File: config.mk
export PLATFORM = ihp-sg13g2
export DESIGN_NAME = canny_threshold_ctrl
export DESIGN_NICKNAME = d
export VERILOG_FILES = /design/src/rtl/canny_pkg.sv /design/src/rtl/canny_serial_div.sv /design/src/rtl/canny_threshold_ctrl.sv
export SDC_FILE = /design/constraint.sdc
export NUM_CORES = 1
export LEC_CHECK = 0
export ABC_AREA = 1
export BUFFER_PORTS_ARGS = -buffer_cell sg13g2_buf_1
export CAP_MARGIN = 0
export CORE_MARGIN = 25
export CORE_UTILIZATION = 60
export DETAILED_ROUTE_END_ITERATION = 12
export PLACE_DENSITY = 0.86
export SYNTH_ARGS = -nofsm -noshare
export SYNTH_HDL_FRONTEND = slang
export SYNTH_HIERARCHICAL = 1
export SYNTH_SLANG_ARGS = --single-unit
File: constraint.sdc
create_clock -name clk -period 5.8 [get_ports clk]
set_clock_uncertainty 0.05 [all_clocks]
set_input_delay 1.74 -clock clk [delete_from_list [all_inputs] [get_ports clk]]
set_output_delay 1.74 -clock clk [all_outputs]
set_load 0.05 [all_outputs]
File: src/rtl/canny_pkg.sv
// Shared constants and FSM encoding for the adaptive Canny threshold controller.
package canny_pkg;

    localparam int MAG_W = 10;

    localparam logic [1:0] CFG_MODE = 2'd0;
    localparam logic [1:0] CFG_LOW  = 2'd1;
    localparam logic [1:0] CFG_HIGH = 2'd2;
    localparam logic [1:0] CFG_GAIN = 2'd3;

    localparam logic [MAG_W-1:0] THR_LOW_DEF   = 10'd50;
    localparam logic [MAG_W-1:0] THR_HIGH_DEF  = 10'd100;
    localparam logic [MAG_W-1:0] THR_FLOOR_DEF = 10'd20;
    localparam logic [5:0]       GAIN_DEF      = 6'd32;

    typedef enum logic [1:0] {
        ST_IDLE,
        ST_SNAP,
        ST_DIV,
        ST_SCALE
    } state_t;

endpackage

File: src/rtl/canny_serial_div.sv
// Restoring unsigned divider, one quotient bit per cycle.
// Latency: ACC_W cycles after start; done is high during the final step, quotient valid the cycle after.
// Backpressure: none; start while running restarts the divide.
module canny_serial_div #(
    parameter int ACC_W = 32,
    parameter int CNT_W = 21
) (
    input  logic             clk,
    input  logic             rst_s,
    input  logic             start,
    input  logic [ACC_W-1:0] dividend,
    input  logic [CNT_W-1:0] divisor,
    output logic             done,
    output logic [ACC_W-1:0] quotient
);

    localparam int BW = $clog2(ACC_W);

    logic [CNT_W:0]   rem_q;
    logic [CNT_W-1:0] dvs_q;
    logic [BW-1:0]    bit_q;
    logic             run_q;
    logic [CNT_W:0]   rem_sh;
    logic [CNT_W:0]   diff;
    logic             ge;

    // The dividend is shifted out of the quotient register as quotient bits shift in.
    assign rem_sh = {rem_q[CNT_W-1:0], quotient[ACC_W-1]};
    assign diff   = rem_sh - {1'b0, dvs_q};
    assign ge     = (rem_sh >= {1'b0, dvs_q});
    assign done   = run_q && (bit_q == BW'(ACC_W - 1));

    always_ff @(posedge clk or negedge rst_s) begin
        if (!rst_s) begin
            rem_q    <= '0;
            dvs_q    <= '0;
            bit_q    <= '0;
            run_q    <= 1'b0;
            quotient <= '0;
        end else if (start) begin
            rem_q    <= '0;
            dvs_q    <= divisor;
            bit_q    <= '0;
            run_q    <= 1'b1;
            quotient <= dividend;
        end else if (run_q) begin
            rem_q    <= ge ? diff : rem_sh;
            quotient <= {quotient[ACC_W-2:0], ge};
            bit_q    <= bit_q + BW'(1);
            if (done) begin
                run_q <= 1'b0;
            end
        end
    end

endmodule

File: src/rtl/canny_threshold_ctrl.sv
// Per-frame adaptive Canny double-threshold controller; optional stats outputs under CANNY_THR_STATS_EN.
// Latency: new thresholds ready 35 cycles after frame end, committed at next frame start with a thr_valid pulse.
// Backpressure: none; a frame ending while a computation is in flight is discarded.
module canny_threshold_ctrl
    import canny_pkg::*;
#(
    parameter logic [MAG_W-1:0] THR_LOW_RST  = THR_LOW_DEF,
    parameter logic [MAG_W-1:0] THR_HIGH_RST = THR_HIGH_DEF,
    parameter logic [MAG_W-1:0] THR_FLOOR    = THR_FLOOR_DEF,
    parameter logic [5:0]       GAIN_RST     = GAIN_DEF,
    parameter int               ACC_W        = 32,
    parameter int               CNT_W        = 21
) (
    input  logic             clk,
    input  logic             rst_s,
    input  logic             grad_vs,
    input  logic             grad_de,
    input  logic [MAG_W-1:0] grad_mag,
    input  logic             cfg_we,
    input  logic [1:0]       cfg_addr,
    input  logic [15:0]      cfg_wdata,
    output logic [15:0]      cfg_rdata,
    output logic [MAG_W-1:0] thr_low,
    output logic [MAG_W-1:0] thr_high,
    output logic             thr_valid,
    output logic             busy
`ifdef CANNY_THR_STATS_EN
    ,
    output logic [MAG_W-1:0] stat_mean,
    output logic [CNT_W-1:0] stat_pixels
`endif
);

    state_t           state_q, state_d;
    logic             vs_r, vs_rise, vs_fall;
    logic             acc_en, acc_clr, div_start, div_done;
    logic [ACC_W-1:0] acc_sum, quotient;
    logic [CNT_W-1:0] acc_cnt;
    logic [ACC_W:0]   sum_inc;
    logic             mode_q;
    logic [MAG_W-1:0] static_low, static_high, pend_low, pend_high;
    logic [5:0]       gain_q;
    logic [MAG_W-1:0] mean, h_clamp;
    logic [15:0]      prod;
    logic [11:0]      h_raw;

    assign vs_rise = grad_vs & ~vs_r;
    assign vs_fall = ~grad_vs & vs_r;
    assign acc_en  = grad_vs & grad_de;
    assign acc_clr = (state_q == ST_SNAP) || (vs_fall && (state_q != ST_IDLE));
    assign sum_inc = {1'b0, acc_sum} + {{(ACC_W + 1 - MAG_W){1'b0}}, grad_mag};
    assign busy    = (state_q != ST_IDLE);

    always_ff @(posedge clk or negedge rst_s) begin
        if (!rst_s) begin
            vs_r    <= 1'b0;
            acc_sum <= '0;
            acc_cnt <= '0;
        end else begin
            vs_r <= grad_vs;
            // A pixel arriving in the clearing cycle starts the next frame's totals.
            if (acc_clr) begin
                acc_sum <= acc_en ? {{(ACC_W - MAG_W){1'b0}}, grad_mag} : '0;
                acc_cnt <= acc_en ? CNT_W'(1) : '0;
            end else if (acc_en) begin
                acc_sum <= sum_inc[ACC_W] ? '1 : sum_inc[ACC_W-1:0];
                if (!(&acc_cnt)) begin
                    acc_cnt <= acc_cnt + CNT_W'(1);
                end
            end
        end
    end

    always_ff @(posedge clk or negedge rst_s) begin
        if (!rst_s) begin
            state_q <= ST_IDLE;
        end else begin
            state_q <= state_d;
        end
    end

    always_comb begin
        state_d   = state_q;
        div_start = 1'b0;
        case (state_q)
            ST_IDLE:  if (vs_fall) state_d = ST_SNAP;
            ST_SNAP: begin
                if (acc_cnt != '0) begin
                    div_start = 1'b1;
                    state_d   = ST_DIV;
                end else begin
                    state_d = ST_IDLE;
                end
            end
            ST_DIV:   if (div_done) state_d = ST_SCALE;
            ST_SCALE: state_d = ST_IDLE;
            default:  state_d = ST_IDLE;
        endcase
    end

    canny_serial_div #(
        .ACC_W(ACC_W),
        .CNT_W(CNT_W)
    ) u_div (
        .clk      (clk),
        .rst_s    (rst_s),
        .start    (div_start),
        .dividend (acc_sum),
        .divisor  (acc_cnt),
        .done     (div_done),
        .quotient (quotient)
    );

    always_comb begin
        mean  = (|quotient[ACC_W-1:MAG_W]) ? '1 : quotient[MAG_W-1:0];
        prod  = {6'd0, mean} * {10'd0, gain_q};
        h_raw = prod[15:4];
        if (h_raw > 12'd1023) begin
            h_clamp = '1;
        end else if (h_raw < {2'b00, THR_FLOOR}) begin
            h_clamp = THR_FLOOR;
        end else begin
            h_clamp = h_raw[MAG_W-1:0];
        end
    end

    always_ff @(posedge clk or negedge rst_s) begin
        if (!rst_s) begin
            pend_low  <= THR_LOW_RST;
            pend_high <= THR_HIGH_RST;
            thr_low   <= THR_LOW_RST;
            thr_high  <= THR_HIGH_RST;
            thr_valid <= 1'b0;
        end else begin
            if (state_q == ST_SCALE) begin
                pend_high <= h_clamp;
                pend_low  <= h_clamp >> 1;
            end
            thr_valid <= vs_rise;
            if (vs_rise) begin
                if (mode_q) begin
                    thr_low  <= pend_low;
                    thr_high <= pend_high;
                end else begin
                    thr_low  <= (static_low < static_high) ? static_low : static_high;
                    thr_high <= (static_low < static_high) ? static_high : static_low;
                end
            end
        end
    end

    always_ff @(posedge clk or negedge rst_s) begin
        if (!rst_s) begin
            mode_q      <= 1'b0;
            static_low  <= THR_LOW_RST;
            static_high <= THR_HIGH_RST;
            gain_q      <= GAIN_RST;
            cfg_rdata   <= '0;
        end else begin
            if (cfg_we) begin
                case (cfg_addr)
                    CFG_MODE: mode_q      <= cfg_wdata[0];
                    CFG_LOW:  static_low  <= cfg_wdata[MAG_W-1:0];
                    CFG_HIGH: static_high <= cfg_wdata[MAG_W-1:0];
                    default:  gain_q      <= cfg_wdata[5:0];
                endcase
            end
            case (cfg_addr)
                CFG_MODE: cfg_rdata <= {15'd0, mode_q};
                CFG_LOW:  cfg_rdata <= {6'd0, static_low};
                CFG_HIGH: cfg_rdata <= {6'd0, static_high};
                default:  cfg_rdata <= {10'd0, gain_q};
            endcase
        end
    end

`ifdef CANNY_THR_STATS_EN
    logic [CNT_W-1:0] snap_cnt;

    always_ff @(posedge clk or negedge rst_s) begin
        if (!rst_s) begin
            snap_cnt    <= '0;
            stat_mean   <= '0;
            stat_pixels <= '0;
        end else begin
            if (div_start) begin
                snap_cnt <= acc_cnt;
            end
            if (state_q == ST_SCALE) begin
                stat_mean   <= mean;
                stat_pixels <= snap_cnt;
            end
        end
    end
`endif

endmodule

File: ihp-sg13g2_excerpts/config.mk
# Excerpt of ihp-sg13g2/config.mk
# A value set with ?= is a default, which the design's own settings replace.
export DONT_USE_CELLS += \
sg13g2_lgcp_1 \
sg13g2_sighold \
sg13g2_slgcp_1 \
sg13g2_dfrbp_2
export MIN_ROUTING_LAYER    ?= Metal2
export MAX_ROUTING_LAYER    ?= Metal5
File: ihp-sg13g2_excerpts/tech.lef
# Excerpt of ihp-sg13g2/lef/sg13g2_tech.lef
LAYER Metal2
  TYPE ROUTING ;
  DIRECTION VERTICAL ;
  PITCH 0.48 ;
  WIDTH 0.20 ;
END Metal2
LAYER Metal3
  TYPE ROUTING ;
  DIRECTION HORIZONTAL ;
  PITCH 0.42 ;
  WIDTH 0.20 ;
END Metal3
LAYER Metal4
  TYPE ROUTING ;
  DIRECTION VERTICAL ;
  PITCH 0.48 ;
  WIDTH 0.20 ;
END Metal4
LAYER Metal5
  TYPE ROUTING ;
  DIRECTION HORIZONTAL ;
  PITCH 0.42 ;
  WIDTH 0.20 ;
END Metal5
# Excerpt of ihp-sg13g2/lef/sg13g2_stdcell.lef
SITE CoreSite
  CLASS CORE ;
  SIZE 0.48 BY 3.78 ;
END CoreSite
File: ihp-sg13g2_excerpts/setRC.tcl
# Excerpt of ihp-sg13g2/setRC.tcl
# kohm/um and pF/um, for estimates until the routed wires are extracted.
set_layer_rc -layer Metal2 -resistance 2.53519E-03 -capacitance 1.69121E-04
set_layer_rc -layer Metal3 -resistance 1.54329E-03 -capacitance 1.82832E-04
set_layer_rc -layer Metal4 -resistance 6.31424E-04 -capacitance 1.66454E-04
set_layer_rc -layer Metal5 -resistance 6.84051E-04 -capacitance 8.57431E-05
set_wire_rc -signal -resistance 2.07259E-03 -capacitance 1.73072E-04
set_wire_rc -clock -resistance 2.48603E-03 -capacitance 1.44812E-04
File: ihp-sg13g2_excerpts/cells.lib
/* An excerpt, not the whole library; the values are those that the flow read. Cells: for some kinds
   of gate, the type with the most instances after synthesis (run 1). Some cells of the worst setup
   path after synthesis (run 1) are included. Some of that path's arcs have their delay table, in
   full. Of an arc's conditions, only those that set its delay on the path are kept. The other
   tables are samples, cut to their first index points. Everything else is left out. */
/* ihp-sg13g2/lib/sg13g2_stdcell_typ_1p20V_25C.lib */
library (sg13g2_stdcell_typ_1p20V_25C) {
  delay_model : table_lookup;
  capacitive_load_unit (1,pf);
  leakage_power_unit : "1pW";
  time_unit : "1ns";
  voltage_unit : "1V";
  nom_temperature : 25;
  nom_voltage : 1.2;
  operating_conditions (sg13g2_stdcell_typ_1p20V_25C) {
    process : 1;
    temperature : 25;
    voltage : 1.2;
  }
  power_lut_template (POWER_7x7ds1) {
    variable_1 : input_transition_time;
    variable_2 : total_output_net_capacitance;
  }
  lu_table_template (TIMING_DELAY_7x7ds1) {
    variable_1 : input_net_transition;
    variable_2 : total_output_net_capacitance;
  }
  power_lut_template (passive_POWER_7x1ds1) {
    variable_1 : input_transition_time;
  }
  cell (sg13g2_a21o_1) {
    area : 12.7008;
    pin (X) {
      direction : "output";
      function : "((A1*A2)+B1)";
      max_capacitance : 0.3;
      timing () {
        related_pin : "A1";
        timing_sense : positive_unate;
        timing_type : combinational;
        when : "!B1";
        cell_rise (TIMING_DELAY_7x7ds1) {
          index_1 ("0.0186, 0.0966, 0.174, 0.3294, 0.6408, 1.263, 2.5074");
          index_2 ("0.001, 0.0234, 0.039, 0.0648, 0.108, 0.18, 0.3");
          values ( \
            "0.0807687, 0.15146, 0.195473, 0.267231, 0.386899, 0.586296, 0.918436", \
            "0.116643, 0.187459, 0.231451, 0.303439, 0.423359, 0.623019, 0.954578", \
            "0.142067, 0.214006, 0.258032, 0.330026, 0.450148, 0.649615, 0.981533", \
            "0.179515, 0.252822, 0.297045, 0.368987, 0.488854, 0.688005, 1.02054", \
            "0.23237, 0.310828, 0.354629, 0.426105, 0.545922, 0.745166, 1.07728", \
            "0.304206, 0.395567, 0.439475, 0.510596, 0.629839, 0.829268, 1.1608", \
            "0.396364, 0.507762, 0.554141, 0.625639, 0.74573, 0.944857, 1.27636" \
          );
        }
      }
    }
    pin (A1) {
      direction : "input";
      capacitance : 0.00271758;
    }
    pin (A2) {
      direction : "input";
      capacitance : 0.00280734;
    }
    pin (B1) {
      direction : "input";
      capacitance : 0.00263163;
    }
  }
  cell (sg13g2_dfrbpq_1) {
    area : 48.9888;
    cell_leakage_power : 510.516;
    pin (Q) {
      direction : "output";
      function : "IQ";
      max_capacitance : 0.3;
    }
    pin (CLK) {
      direction : "input";
      capacitance : 0.00276968;
      internal_power () {
        rise_power (passive_POWER_7x1ds1) {
          index_1 ("0.0186, 0.0966, 0.174");
          values ( \
            "0.0110468, 0.0106605, 0.0106869" \
          );
        }
      }
    }
    pin (D) {
      direction : "input";
      capacitance : 0.00141962;
    }
    pin (RESET_B) {
      direction : "input";
      capacitance : 0.00508666;
    }
    ff (IQ,IQN) {
      clear : "RESET_B'";
      clocked_on : "CLK";
      next_state : "D";
    }
  }
  cell (sg13g2_inv_1) {
    area : 5.4432;
    cell_leakage_power : 63.0032;
    pin (Y) {
      direction : "output";
      function : "!(A)";
      max_capacitance : 0.3;
    }
    pin (A) {
      direction : "input";
      capacitance : 0.00286745;
    }
  }
  cell (sg13g2_nand2_1) {
    area : 7.2576;
    cell_leakage_power : 81.2456;
    pin (Y) {
      direction : "output";
      function : "!(A*B)";
      max_capacitance : 0.3;
      internal_power () {
        related_pin : "B";
        rise_power (POWER_7x7ds1) {
          index_1 ("0.0186, 0.0966, 0.174");
          index_2 ("0.001, 0.0234, 0.039");
          values ( \
            "0.00191815, 0.00206323, 0.00203896", \
            "0.00176814, 0.00192937, 0.00193448", \
            "0.00188254, 0.00186873, 0.00190522" \
          );
        }
      }
    }
    pin (A) {
      direction : "input";
      capacitance : 0.00288593;
    }
    pin (B) {
      direction : "input";
      capacitance : 0.00297812;
    }
  }
  cell (sg13g2_nand2b_1) {
    area : 9.072;
    pin (Y) {
      direction : "output";
      function : "!(!A_N*B)";
      max_capacitance : 0.3;
      timing () {
        related_pin : "B";
        timing_sense : negative_unate;
        timing_type : combinational;
        cell_rise (TIMING_DELAY_7x7ds1) {
          index_1 ("0.0186, 0.0966, 0.174, 0.3294, 0.6408, 1.263, 2.5074");
          index_2 ("0.001, 0.0234, 0.039, 0.0648, 0.108, 0.18, 0.3");
          values ( \
            "0.0261567, 0.0904872, 0.133911, 0.205497, 0.325273, 0.524883, 0.85685", \
            "0.0523392, 0.133828, 0.178331, 0.250164, 0.369948, 0.569893, 0.901993", \
            "0.0661732, 0.168479, 0.217948, 0.292339, 0.412477, 0.611799, 0.94405", \
            "0.0846568, 0.222798, 0.284512, 0.370442, 0.498059, 0.700032, 1.03219", \
            "0.107456, 0.302077, 0.38495, 0.496777, 0.649932, 0.870633, 1.21111", \
            "0.133244, 0.404969, 0.52356, 0.674861, 0.878904, 1.1514, 1.53669", \
            "0.157814, 0.532113, 0.700797, 0.920418, 1.20266, 1.57268, 2.06406" \
          );
        }
      }
    }
    pin (A_N) {
      direction : "input";
      capacitance : 0.00224218;
    }
    pin (B) {
      direction : "input";
      capacitance : 0.00302537;
    }
  }
  cell (sg13g2_nor4_2) {
    area : 21.7728;
    pin (Y) {
      direction : "output";
      function : "!(A+B+C+D)";
      max_capacitance : 0.6;
      timing () {
        related_pin : "D";
        timing_sense : negative_unate;
        timing_type : combinational;
        cell_rise (TIMING_DELAY_7x7ds1) {
          index_1 ("0.0186, 0.0966, 0.174, 0.3294, 0.6408, 1.263, 2.5074");
          index_2 ("0.001, 0.0468, 0.078, 0.1296, 0.216, 0.36, 0.6");
          values ( \
            "0.0622659, 0.339914, 0.524625, 0.829638, 1.33947, 2.18925, 3.60652", \
            "0.0865372, 0.365531, 0.550956, 0.856861, 1.36738, 2.21835, 3.6346", \
            "0.10441, 0.392836, 0.578081, 0.88404, 1.39485, 2.24543, 3.66182", \
            "0.129409, 0.45039, 0.636735, 0.941819, 1.453, 2.30386, 3.72115", \
            "0.166101, 0.55329, 0.753328, 1.06395, 1.57442, 2.42375, 3.84058", \
            "0.220015, 0.705173, 0.942359, 1.28658, 1.81679, 2.66525, 4.07752", \
            "0.301002, 0.919793, 1.21571, 1.63282, 2.23821, 3.14494, 4.57077" \
          );
        }
      }
    }
    pin (A) {
      direction : "input";
      capacitance : 0.00575888;
    }
    pin (B) {
      direction : "input";
      capacitance : 0.00571716;
    }
    pin (C) {
      direction : "input";
      capacitance : 0.00567206;
    }
    pin (D) {
      direction : "input";
      capacitance : 0.00553397;
    }
  }
}
Cells and area after synthesis (run 1), for the excerpt's cell types --
Instances and area:
- nand2_1 | number 438, total area 3178.8 um^2
- dfrbpq_1 | number 204, total area 9993.7 um^2
- inv_1 | number 195, total area 1061.4 um^2
- nand2b_1 | number 29, total area 263.1 um^2
- a21o_1 | number 15, total area 190.5 um^2
- nor4_2 | number 1, total area 21.8 um^2
- other types (30) | number 885, total area 8840.1 um^2
- total | number 1767, total area 23549.5 um^2

Cell delays on the worst setup path before layout (run 1) --
No wires, ideal clock.
Launch: kind in2reg, arrival at the input port 1.7400 ns
Arcs:
- nand2_1 | pins A to Y, transitions rise to fall, slew at the input 0.0000 ns, fanout 3, output load 0.0119 pF, arc delay 0.0683 ns
- o21ai_1 | pins A1 to Y, transitions fall to rise, slew at the input 0.0810 ns, fanout 2, output load 0.0081 pF, arc delay 0.1407 ns
- nand2_1 | pins A to Y, transitions rise to fall, slew at the input 0.1194 ns, fanout 1, output load 0.0028 pF, arc delay 0.0665 ns
- nand2_1 | pins A to Y, transitions fall to rise, slew at the input 0.0473 ns, fanout 3, output load 0.0117 pF, arc delay 0.0648 ns
- nand3_1 | pins A to Y, transitions rise to fall, slew at the input 0.0627 ns, fanout 1, output load 0.0029 pF, arc delay 0.0705 ns
- nand2b_1 | pins B to Y, transitions fall to rise, slew at the input 0.0571 ns, fanout 2, output load 0.0086 pF, arc delay 0.0639 ns
- o21ai_1 | pins A2 to Y, transitions rise to fall, slew at the input 0.0559 ns, fanout 3, output load 0.0110 pF, arc delay 0.0949 ns
- nor2b_1 | pins A to Y, transitions fall to rise, slew at the input 0.0831 ns, fanout 1, output load 0.0030 pF, arc delay 0.0669 ns
- nor3_1 | pins C to Y, transitions rise to fall, slew at the input 0.0562 ns, fanout 1, output load 0.0055 pF, arc delay 0.0472 ns
- nor2_2 | pins B to Y, transitions fall to rise, slew at the input 0.0356 ns, fanout 3, output load 0.0108 pF, arc delay 0.0668 ns
- a21o_1 | pins A1 to X, transitions rise to rise, slew at the input 0.0649 ns, fanout 2, output load 0.0080 pF, arc delay 0.1243 ns
- nand2_1 | pins A to Y, transitions rise to fall, slew at the input 0.0484 ns, fanout 2, output load 0.0105 pF, arc delay 0.0818 ns
- nor2_2 | pins B to Y, transitions fall to rise, slew at the input 0.0748 ns, fanout 3, output load 0.0110 pF, arc delay 0.0805 ns
- nand3_1 | pins A to Y, transitions rise to fall, slew at the input 0.0714 ns, fanout 2, output load 0.0105 pF, arc delay 0.1224 ns
- nor2_2 | pins B to Y, transitions fall to rise, slew at the input 0.1156 ns, fanout 3, output load 0.0110 pF, arc delay 0.0924 ns
- nand3_1 | pins A to Y, transitions rise to fall, slew at the input 0.0781 ns, fanout 1, output load 0.0026 pF, arc delay 0.0736 ns
- buf_2 | pins A to X, transitions fall to fall, slew at the input 0.0568 ns, fanout 6, output load 0.0205 pF, arc delay 0.1053 ns
- nor4_2 | pins D to Y, transitions fall to rise, slew at the input 0.0449 ns, fanout 4, output load 0.0139 pF, arc delay 0.1489 ns
- nand3_1 | pins A to Y, transitions rise to fall, slew at the input 0.1784 ns, fanout 4, output load 0.0165 pF, arc delay 0.2025 ns
- nor3_2 | pins C to Y, transitions fall to rise, slew at the input 0.1761 ns, fanout 3, output load 0.0110 pF, arc delay 0.1343 ns
- xnor2_1 | pins B to Y, transitions rise to rise, slew at the input 0.1255 ns, fanout 1, output load 0.0035 pF, arc delay 0.1161 ns
- o21ai_1 | pins A2 to Y, transitions rise to fall, slew at the input 0.0767 ns, fanout 1, output load 0.0031 pF, arc delay 0.0664 ns
- o21ai_1 | pins B1 to Y, transitions fall to rise, slew at the input 0.0526 ns, fanout 1, output load 0.0014 pF, arc delay 0.0381 ns
At the end point: arrival time 3.8771 ns, required time 5.6199 ns, path slack 1.7427 ns

==> flow_metrics.tcl, run 1 <==
set metrics [dict create \
    status "completed" \
    std_cell_rows 52 \
    routabilityCongestion 0.5394 \
    syn_area_um2 23550 \
    cp-start-kind "input port" \
    cts-resized-gates 0 \
    dieArea_um2 61560 \
    hold_path.class "flip-flop to flip-flop" \
    clock_sinks 204 \
    postRouteAntennaNets 0 \
    post-cts-setup-buffers 0 \
    ctsHoldBuffers 0 \
    synthToLayoutAreaGrowth_pct 8.482 \
    dr_wl_metal4_um 1893 \
    layout_commonest_cell "nand2_1" \
    fmax_ghz 0.2182 \
    antenna_found_initial 0 \
    grt-ovfl-total 0 \
    avgSynthCellArea_um2 13.33 \
    track_usage_pct 8.693 \
    tightest_slew_ns 0.3905 \
    period_needed_ns 4.582 \
    rsz0062_at_grt "no" \
    drtIter0Drc 819 \
    route.detailed.drc 0 \
    drv_cap 0 \
    drive_above_1_share_pct 6.996 \
    cts_tree "done" \
    num_vias 11590 \
    chipWidth_um 248.1 \
    hold_viol_final 0 \
    dp_hpwl_um 32400 \
    syn_inst 1767 \
    io_buffers 58 \
    grt_pass1_wl_um 67080 \
    grt_max_degree 9 \
    endpoint_kind "flip-flop" \
    synth_cell_types 36 \
    layout_common_cells "nand2_1 (438), dfrbpq_1 (204), inv_1 (195), o21ai_1 (163), buf_1 (158)" \
    nets 1933 \
    drt-total-wl_um 40940 \
    initial_utilization_pct 60.73 \
    cts-buffers-inserted 31 \
    grt_pass1_vias 11180 \
    crit_type "input port to flip-flop" \
    htree_levels 2 \
    ctsLongestPathBuffers 3 \
    fin_util_pct 65.89 \
    critPathArrivalTime_ns 4.69 \
    synth_top_area_share_pct 42.44 \
    fill_cells 1915 \
    required_ns 5.91 \
    fin_setup_tns_ns 0 \
    metal2Wirelength_um 21770 \
    drv_fanout 0 \
    ys_ff_latch 204 \
    ios 71 \
    path_clk_slew_ns 0.03 \
    slew-limit-headroom_pct 84.43 \
    synthTopCellsByArea "dfrbpq_1 (42%), nand2_1 (13%), o21ai_1 (6.3%)" \
    finalCritPeriodShare_pct 79.00 \
    wl_metal3_um 17280 \
    drtPass1Iterations 4 \
    slew_viol_final 0 \
    die_h_um 248.1 \
    wl_per_cell_um 21.53 \
    clock_latency_ns 0.30 \
    synth_area_leader_cell "dfrbpq_1" \
    setup_viol 0 \
    antennaDiodeCount 0 \
    core_um2 38780 \
    ys.flop_type "dfrbpq_1" \
    yosys_warnings 4 \
    tapCellCount 0 \
    cts_root_buf "buf_8" \
    crit_path_max_fanout 8 \
    via_per_inst 6.098 \
    yosysSeqAreaShare_pct 42.44 \
]
-- final timing paths --
path                            slack, ns             end  depth (start not counted)      startpoint
worst max-delay path                 1.22     acc_sum[20]                         25     grad_mag[0]
min in group asynchronous            1.91   static_low[8]                          2           rst_s
max in group asynchronous            2.86          mode_q                          6           rst_s
worst max register to register       2.50     acc_sum[20]                         24      acc_sum[0]
worst min register to register       0.25  u_div/rem_q[8]                          2  u_div/rem_q[8]
worst min-delay path                 0.25  u_div/rem_q[8]                          2  u_div/rem_q[8]
-- cells by family after synthesis --
family          count (synthesis)  synth area share [%]
buf+inv                       264                 7.204
compound gates                297                 12.28
flops                         204                 42.44
other cells                     1               0.03082
simple gates                  885                 30.76
mux                             9                0.6934
xor+xnor                      107                 6.595
-- flip-flops by register name, indices dropped and copies added (netlist names), 2 cells and up --
name and flops:
state_q 2, cfg_rdata 10, static_high 10, thr_high 10, u_div/quotient 32, static_low 10, acc_cnt 21, acc_sum 32
thr_low 10, u_div/dvs_q 21, u_div/rem_q 21, pend_high 10, gain_q 6, u_div/bit_q 5
-- critical path, cell delays in order --
cell and delay, ns:
buf_1 0.08, nand2_1 0.11, o21ai_1 0.18, nand2_1 0.08, nand2_1 0.07, nand3_1 0.08, nand2b_1 0.07, o21ai_1 0.11
nor2b_1 0.09, nor3_1 0.06, nor2_2 0.08, a21o_1 0.15, nand2_1 0.10, nor2_2 0.10, nand3_1 0.14, nor2_2 0.11
nand3_1 0.23, nand3b_1 0.20, inv_1 0.05, nand3_1 0.14, nor3_2 0.14, buf_1 0.20, buf_1 0.22, o21ai_1 0.10
o21ai_1 0.06
-- final cells by class --
cell class                 instances  area [um2]  area share (%)
multi-input combinational       1298       11850           46.40
sequential                       204        9994           39.12
clock buffer                      33        1388           5.433
timing repair buffer             158        1147           4.488
inverter                         201        1112           4.353
tie                                6       43.55          0.1704
clock inverter                     1       10.89         0.04261
-- metrics by stage --
step | setup slack [ns] | instance area (um2) | hold slack, ns | instances
3_3_place_gp | 1.106 | 24150 | 0.2346 | 1867
4_1_cts | 1.255 | 25550 | 0.2473 | 1901
6_report | 1.218 | 25550 | 0.2480 | 1901
3_5_place_dp | 0.9538 | 24150 | 0.2379 | 1867
2_1_floorplan | 1.743 | 23590 | 0.2205 | 1772
5_1_grt | 0.9613 | 25550 | 0.2650 | 1901
-- per-layer routing --
layer	vias to the layer above	part of all wire, %	GRT usage (%)
Metal4	0	4.6	0.1335
Metal1	6106	-	-
Metal3	370	42	13.26
Metal2	5117	53	22.34
Metal5	-	0	0
-- cells in the mapped netlist (5+ instances only) --
master and instances:
nor3_1 26, nand4_1 10, a22oi_1 38, nor4_1 7, mux2_1 9, xnor2_1 75
and2_1 8, nor2_2 20, xor2_1 32, a21oi_1 67, dfrbpq_1 204, nor2b_1 21
inv_1 195, nand3_1 109, nand2b_2 9, o21ai_1 163, nor2_1 140, a221oi_1 5
nand2_1 438, nand2_2 48, or2_1 10, buf_2 6, buf_1 52, a21oi_2 9
nand2b_1 29, a21o_1 15
Power of run 1 is left out: the tool's default activity adds up to more than one toggle a clock period on the data nets, which glitch-free logic cannot reach.
==> inputs of run 2 (changes only) <==
Clock period 5.8 ns to 4.3 ns, I/O delays scaled along.
==> run 2 against run 1 <==
Compared with the run above:
- global-route usage grew 0.089 points
- first-iteration DRC count shrank 8.7%
- sequential cell count is the same
- sequential share of layout area shrank 0.064 points
- worst hold slack gained 0.0016 ns
- register-to-register slack lost 1.3 ns
- non-clock buffer count grew 3
- core utilization grew 0.11 points
- final area grew 0.16%
- worst setup slack lost 0.84 ns
- die area is the same
- clock-buffer cell count is the same
- highest routed layer is now Metal5
==> flow_metrics.tcl, run 2 (synthesis results as in run 1) <==
set metrics [dict create \
    die_h_um 248.1 \
    antennaDiodeCount 0 \
    dieArea_um2 61560 \
    num_vias 11700 \
    std_cell_rows 52 \
    io_buffers 58 \
    via_per_inst 6.143 \
    grt_max_degree 9 \
    startpoint "grad_mag[0]" \
    clock_sinks 204 \
    ios 71 \
    multi_input_area_um2 11850 \
    rr_startpoint "acc_sum[0]" \
    setup_viol 0 \
    fill_cells 1879 \
    finalCritPeriodShare_pct 91.11 \
    antenna_found_initial 0 \
    slew_viol_final 0 \
    routabilityCongestion 0.5537 \
    nets 1936 \
    fin_setup_tns_ns 0 \
    tapCellCount 0 \
    cts-buffers-inserted 31 \
    drv_cap 0 \
    drtPass1Iterations 5 \
    period_needed_ns 3.918 \
    core_um2 38780 \
    hold_viol_final 0 \
    drive_above_1_share_pct 7.143 \
    cts_tree "done" \
    ctsHoldBuffers 0 \
    grt_pass1_vias 11160 \
    post-cts-setup-buffers 0 \
    grt-ovfl-total 0 \
    required_ns 4.44 \
    drtIter0Drc 748 \
    status "completed" \
    fmax_ghz 0.2552 \
    drt-total-wl_um 41590 \
    slew-limit-headroom_pct 84.26 \
    route.detailed.drc 0 \
    synthToLayoutAreaGrowth_pct 8.659 \
    path_clk_slew_ns 0.03 \
    crit_type "input port to flip-flop" \
    htree_levels 2 \
    endpoint_kind "flip-flop" \
    min_from "u_div/rem_q[20]" \
    initial_utilization_pct 60.73 \
    track_usage_pct 8.781 \
    critPathArrivalTime_ns 4.06 \
    cts_root_buf "buf_8" \
    postRouteAntennaNets 0 \
    top_regs "acc_sum x32, u_div/quotient x32" \
    final-seq-area_um2 9994 \
    cp-start-kind "input port" \
    layout_commonest_cell "nand2_1" \
    layout_common_cells "nand2_1 (438), dfrbpq_1 (204), inv_1 (195), o21ai_1 (163), buf_1 (158)" \
    crit_path_max_fanout 8 \
    grt_pass1_wl_um 67670 \
    ctsLongestPathBuffers 3 \
    cts-resized-gates 0 \
    drv_fanout 0 \
    hold_path.class "flip-flop to flip-flop" \
    dp_hpwl_um 32830 \
    rsz0062_at_grt "no" \
    tightest_slew_ns 0.3947 \
    wl_per_cell_um 21.84 \
    chipWidth_um 248.1 \
    clock_latency_ns 0.31 \
]
-- run 2: changes by cell type in the layout (fill, tap and decap cells not counted), sizes merged --
cell  previous run  this run
buf            191       194
-- run 2: layout make-up --
cell class	count	area share, %
clock buffer	33	5.424
clock inverter	1	0.04254
inverter	201	4.346
multi-input combinational	1298	46.32
sequential	204	39.05
tie	6	0.1702
timing repair buffer	161	4.644
-- run 2: critical path: stages --
cell      delay, ns
buf_1          0.07
nand2_1        0.12
o21ai_1        0.16
nand2_1        0.08
nand2_1        0.08
nand3_1        0.08
nand2b_1       0.07
o21ai_1        0.11
nor2b_1        0.08
nor3_1         0.05
nor2_2         0.08
a21o_1         0.14
nand2_1        0.10
nor2_2         0.10
nand3_1        0.15
nor2_2         0.11
nand3_1        0.17
nand3b_1       0.19
inv_1          0.06
nand3_1        0.14
nor3_2         0.21
buf_2          0.19
buf_8          0.11
o21ai_1        0.06
nand2_1        0.04
-- run 2: worst paths after layout --
check                             endpoint  slack, ns  cells past startpoint
max in group asynchronous      acc_cnt[11]       1.96                      5
hold reg to reg            u_div/rem_q[20]       0.25                      2
setup / recovery                acc_sum[4]       0.38                     25
setup reg to reg                acc_sum[4]       1.20                     24
hold / removal             u_div/rem_q[20]       0.25                      2
min in group asynchronous       acc_sum[7]       1.31                      1
-- run 2: per-stage QoR --
stage          hold slack [ns]  util, %  instance area, um2  instances  setup slack, ns
6_report                0.2496    65.99               25590       1904           0.3821
5_1_grt                 0.2623    65.99               25590       1904           0.1151
4_1_cts                 0.2414    65.99               25590       1904           0.4232
3_5_place_dp            0.2463    62.39               24190       1870           0.1046
3_3_place_gp            0.2335    62.39               24190       1870           0.2724
2_1_floorplan           0.2205        -               23590       1772           0.6927
-- run 2: layer usage --
layer	GRT usage, %	wire, um	part of all wire (%)
Metal3	13.39	17670	42
Metal5	0	2	0.0048
Metal4	0.3514	1986	4.8
Metal2	22.37	21930	53
Power of run 2 is left out for the same reason.
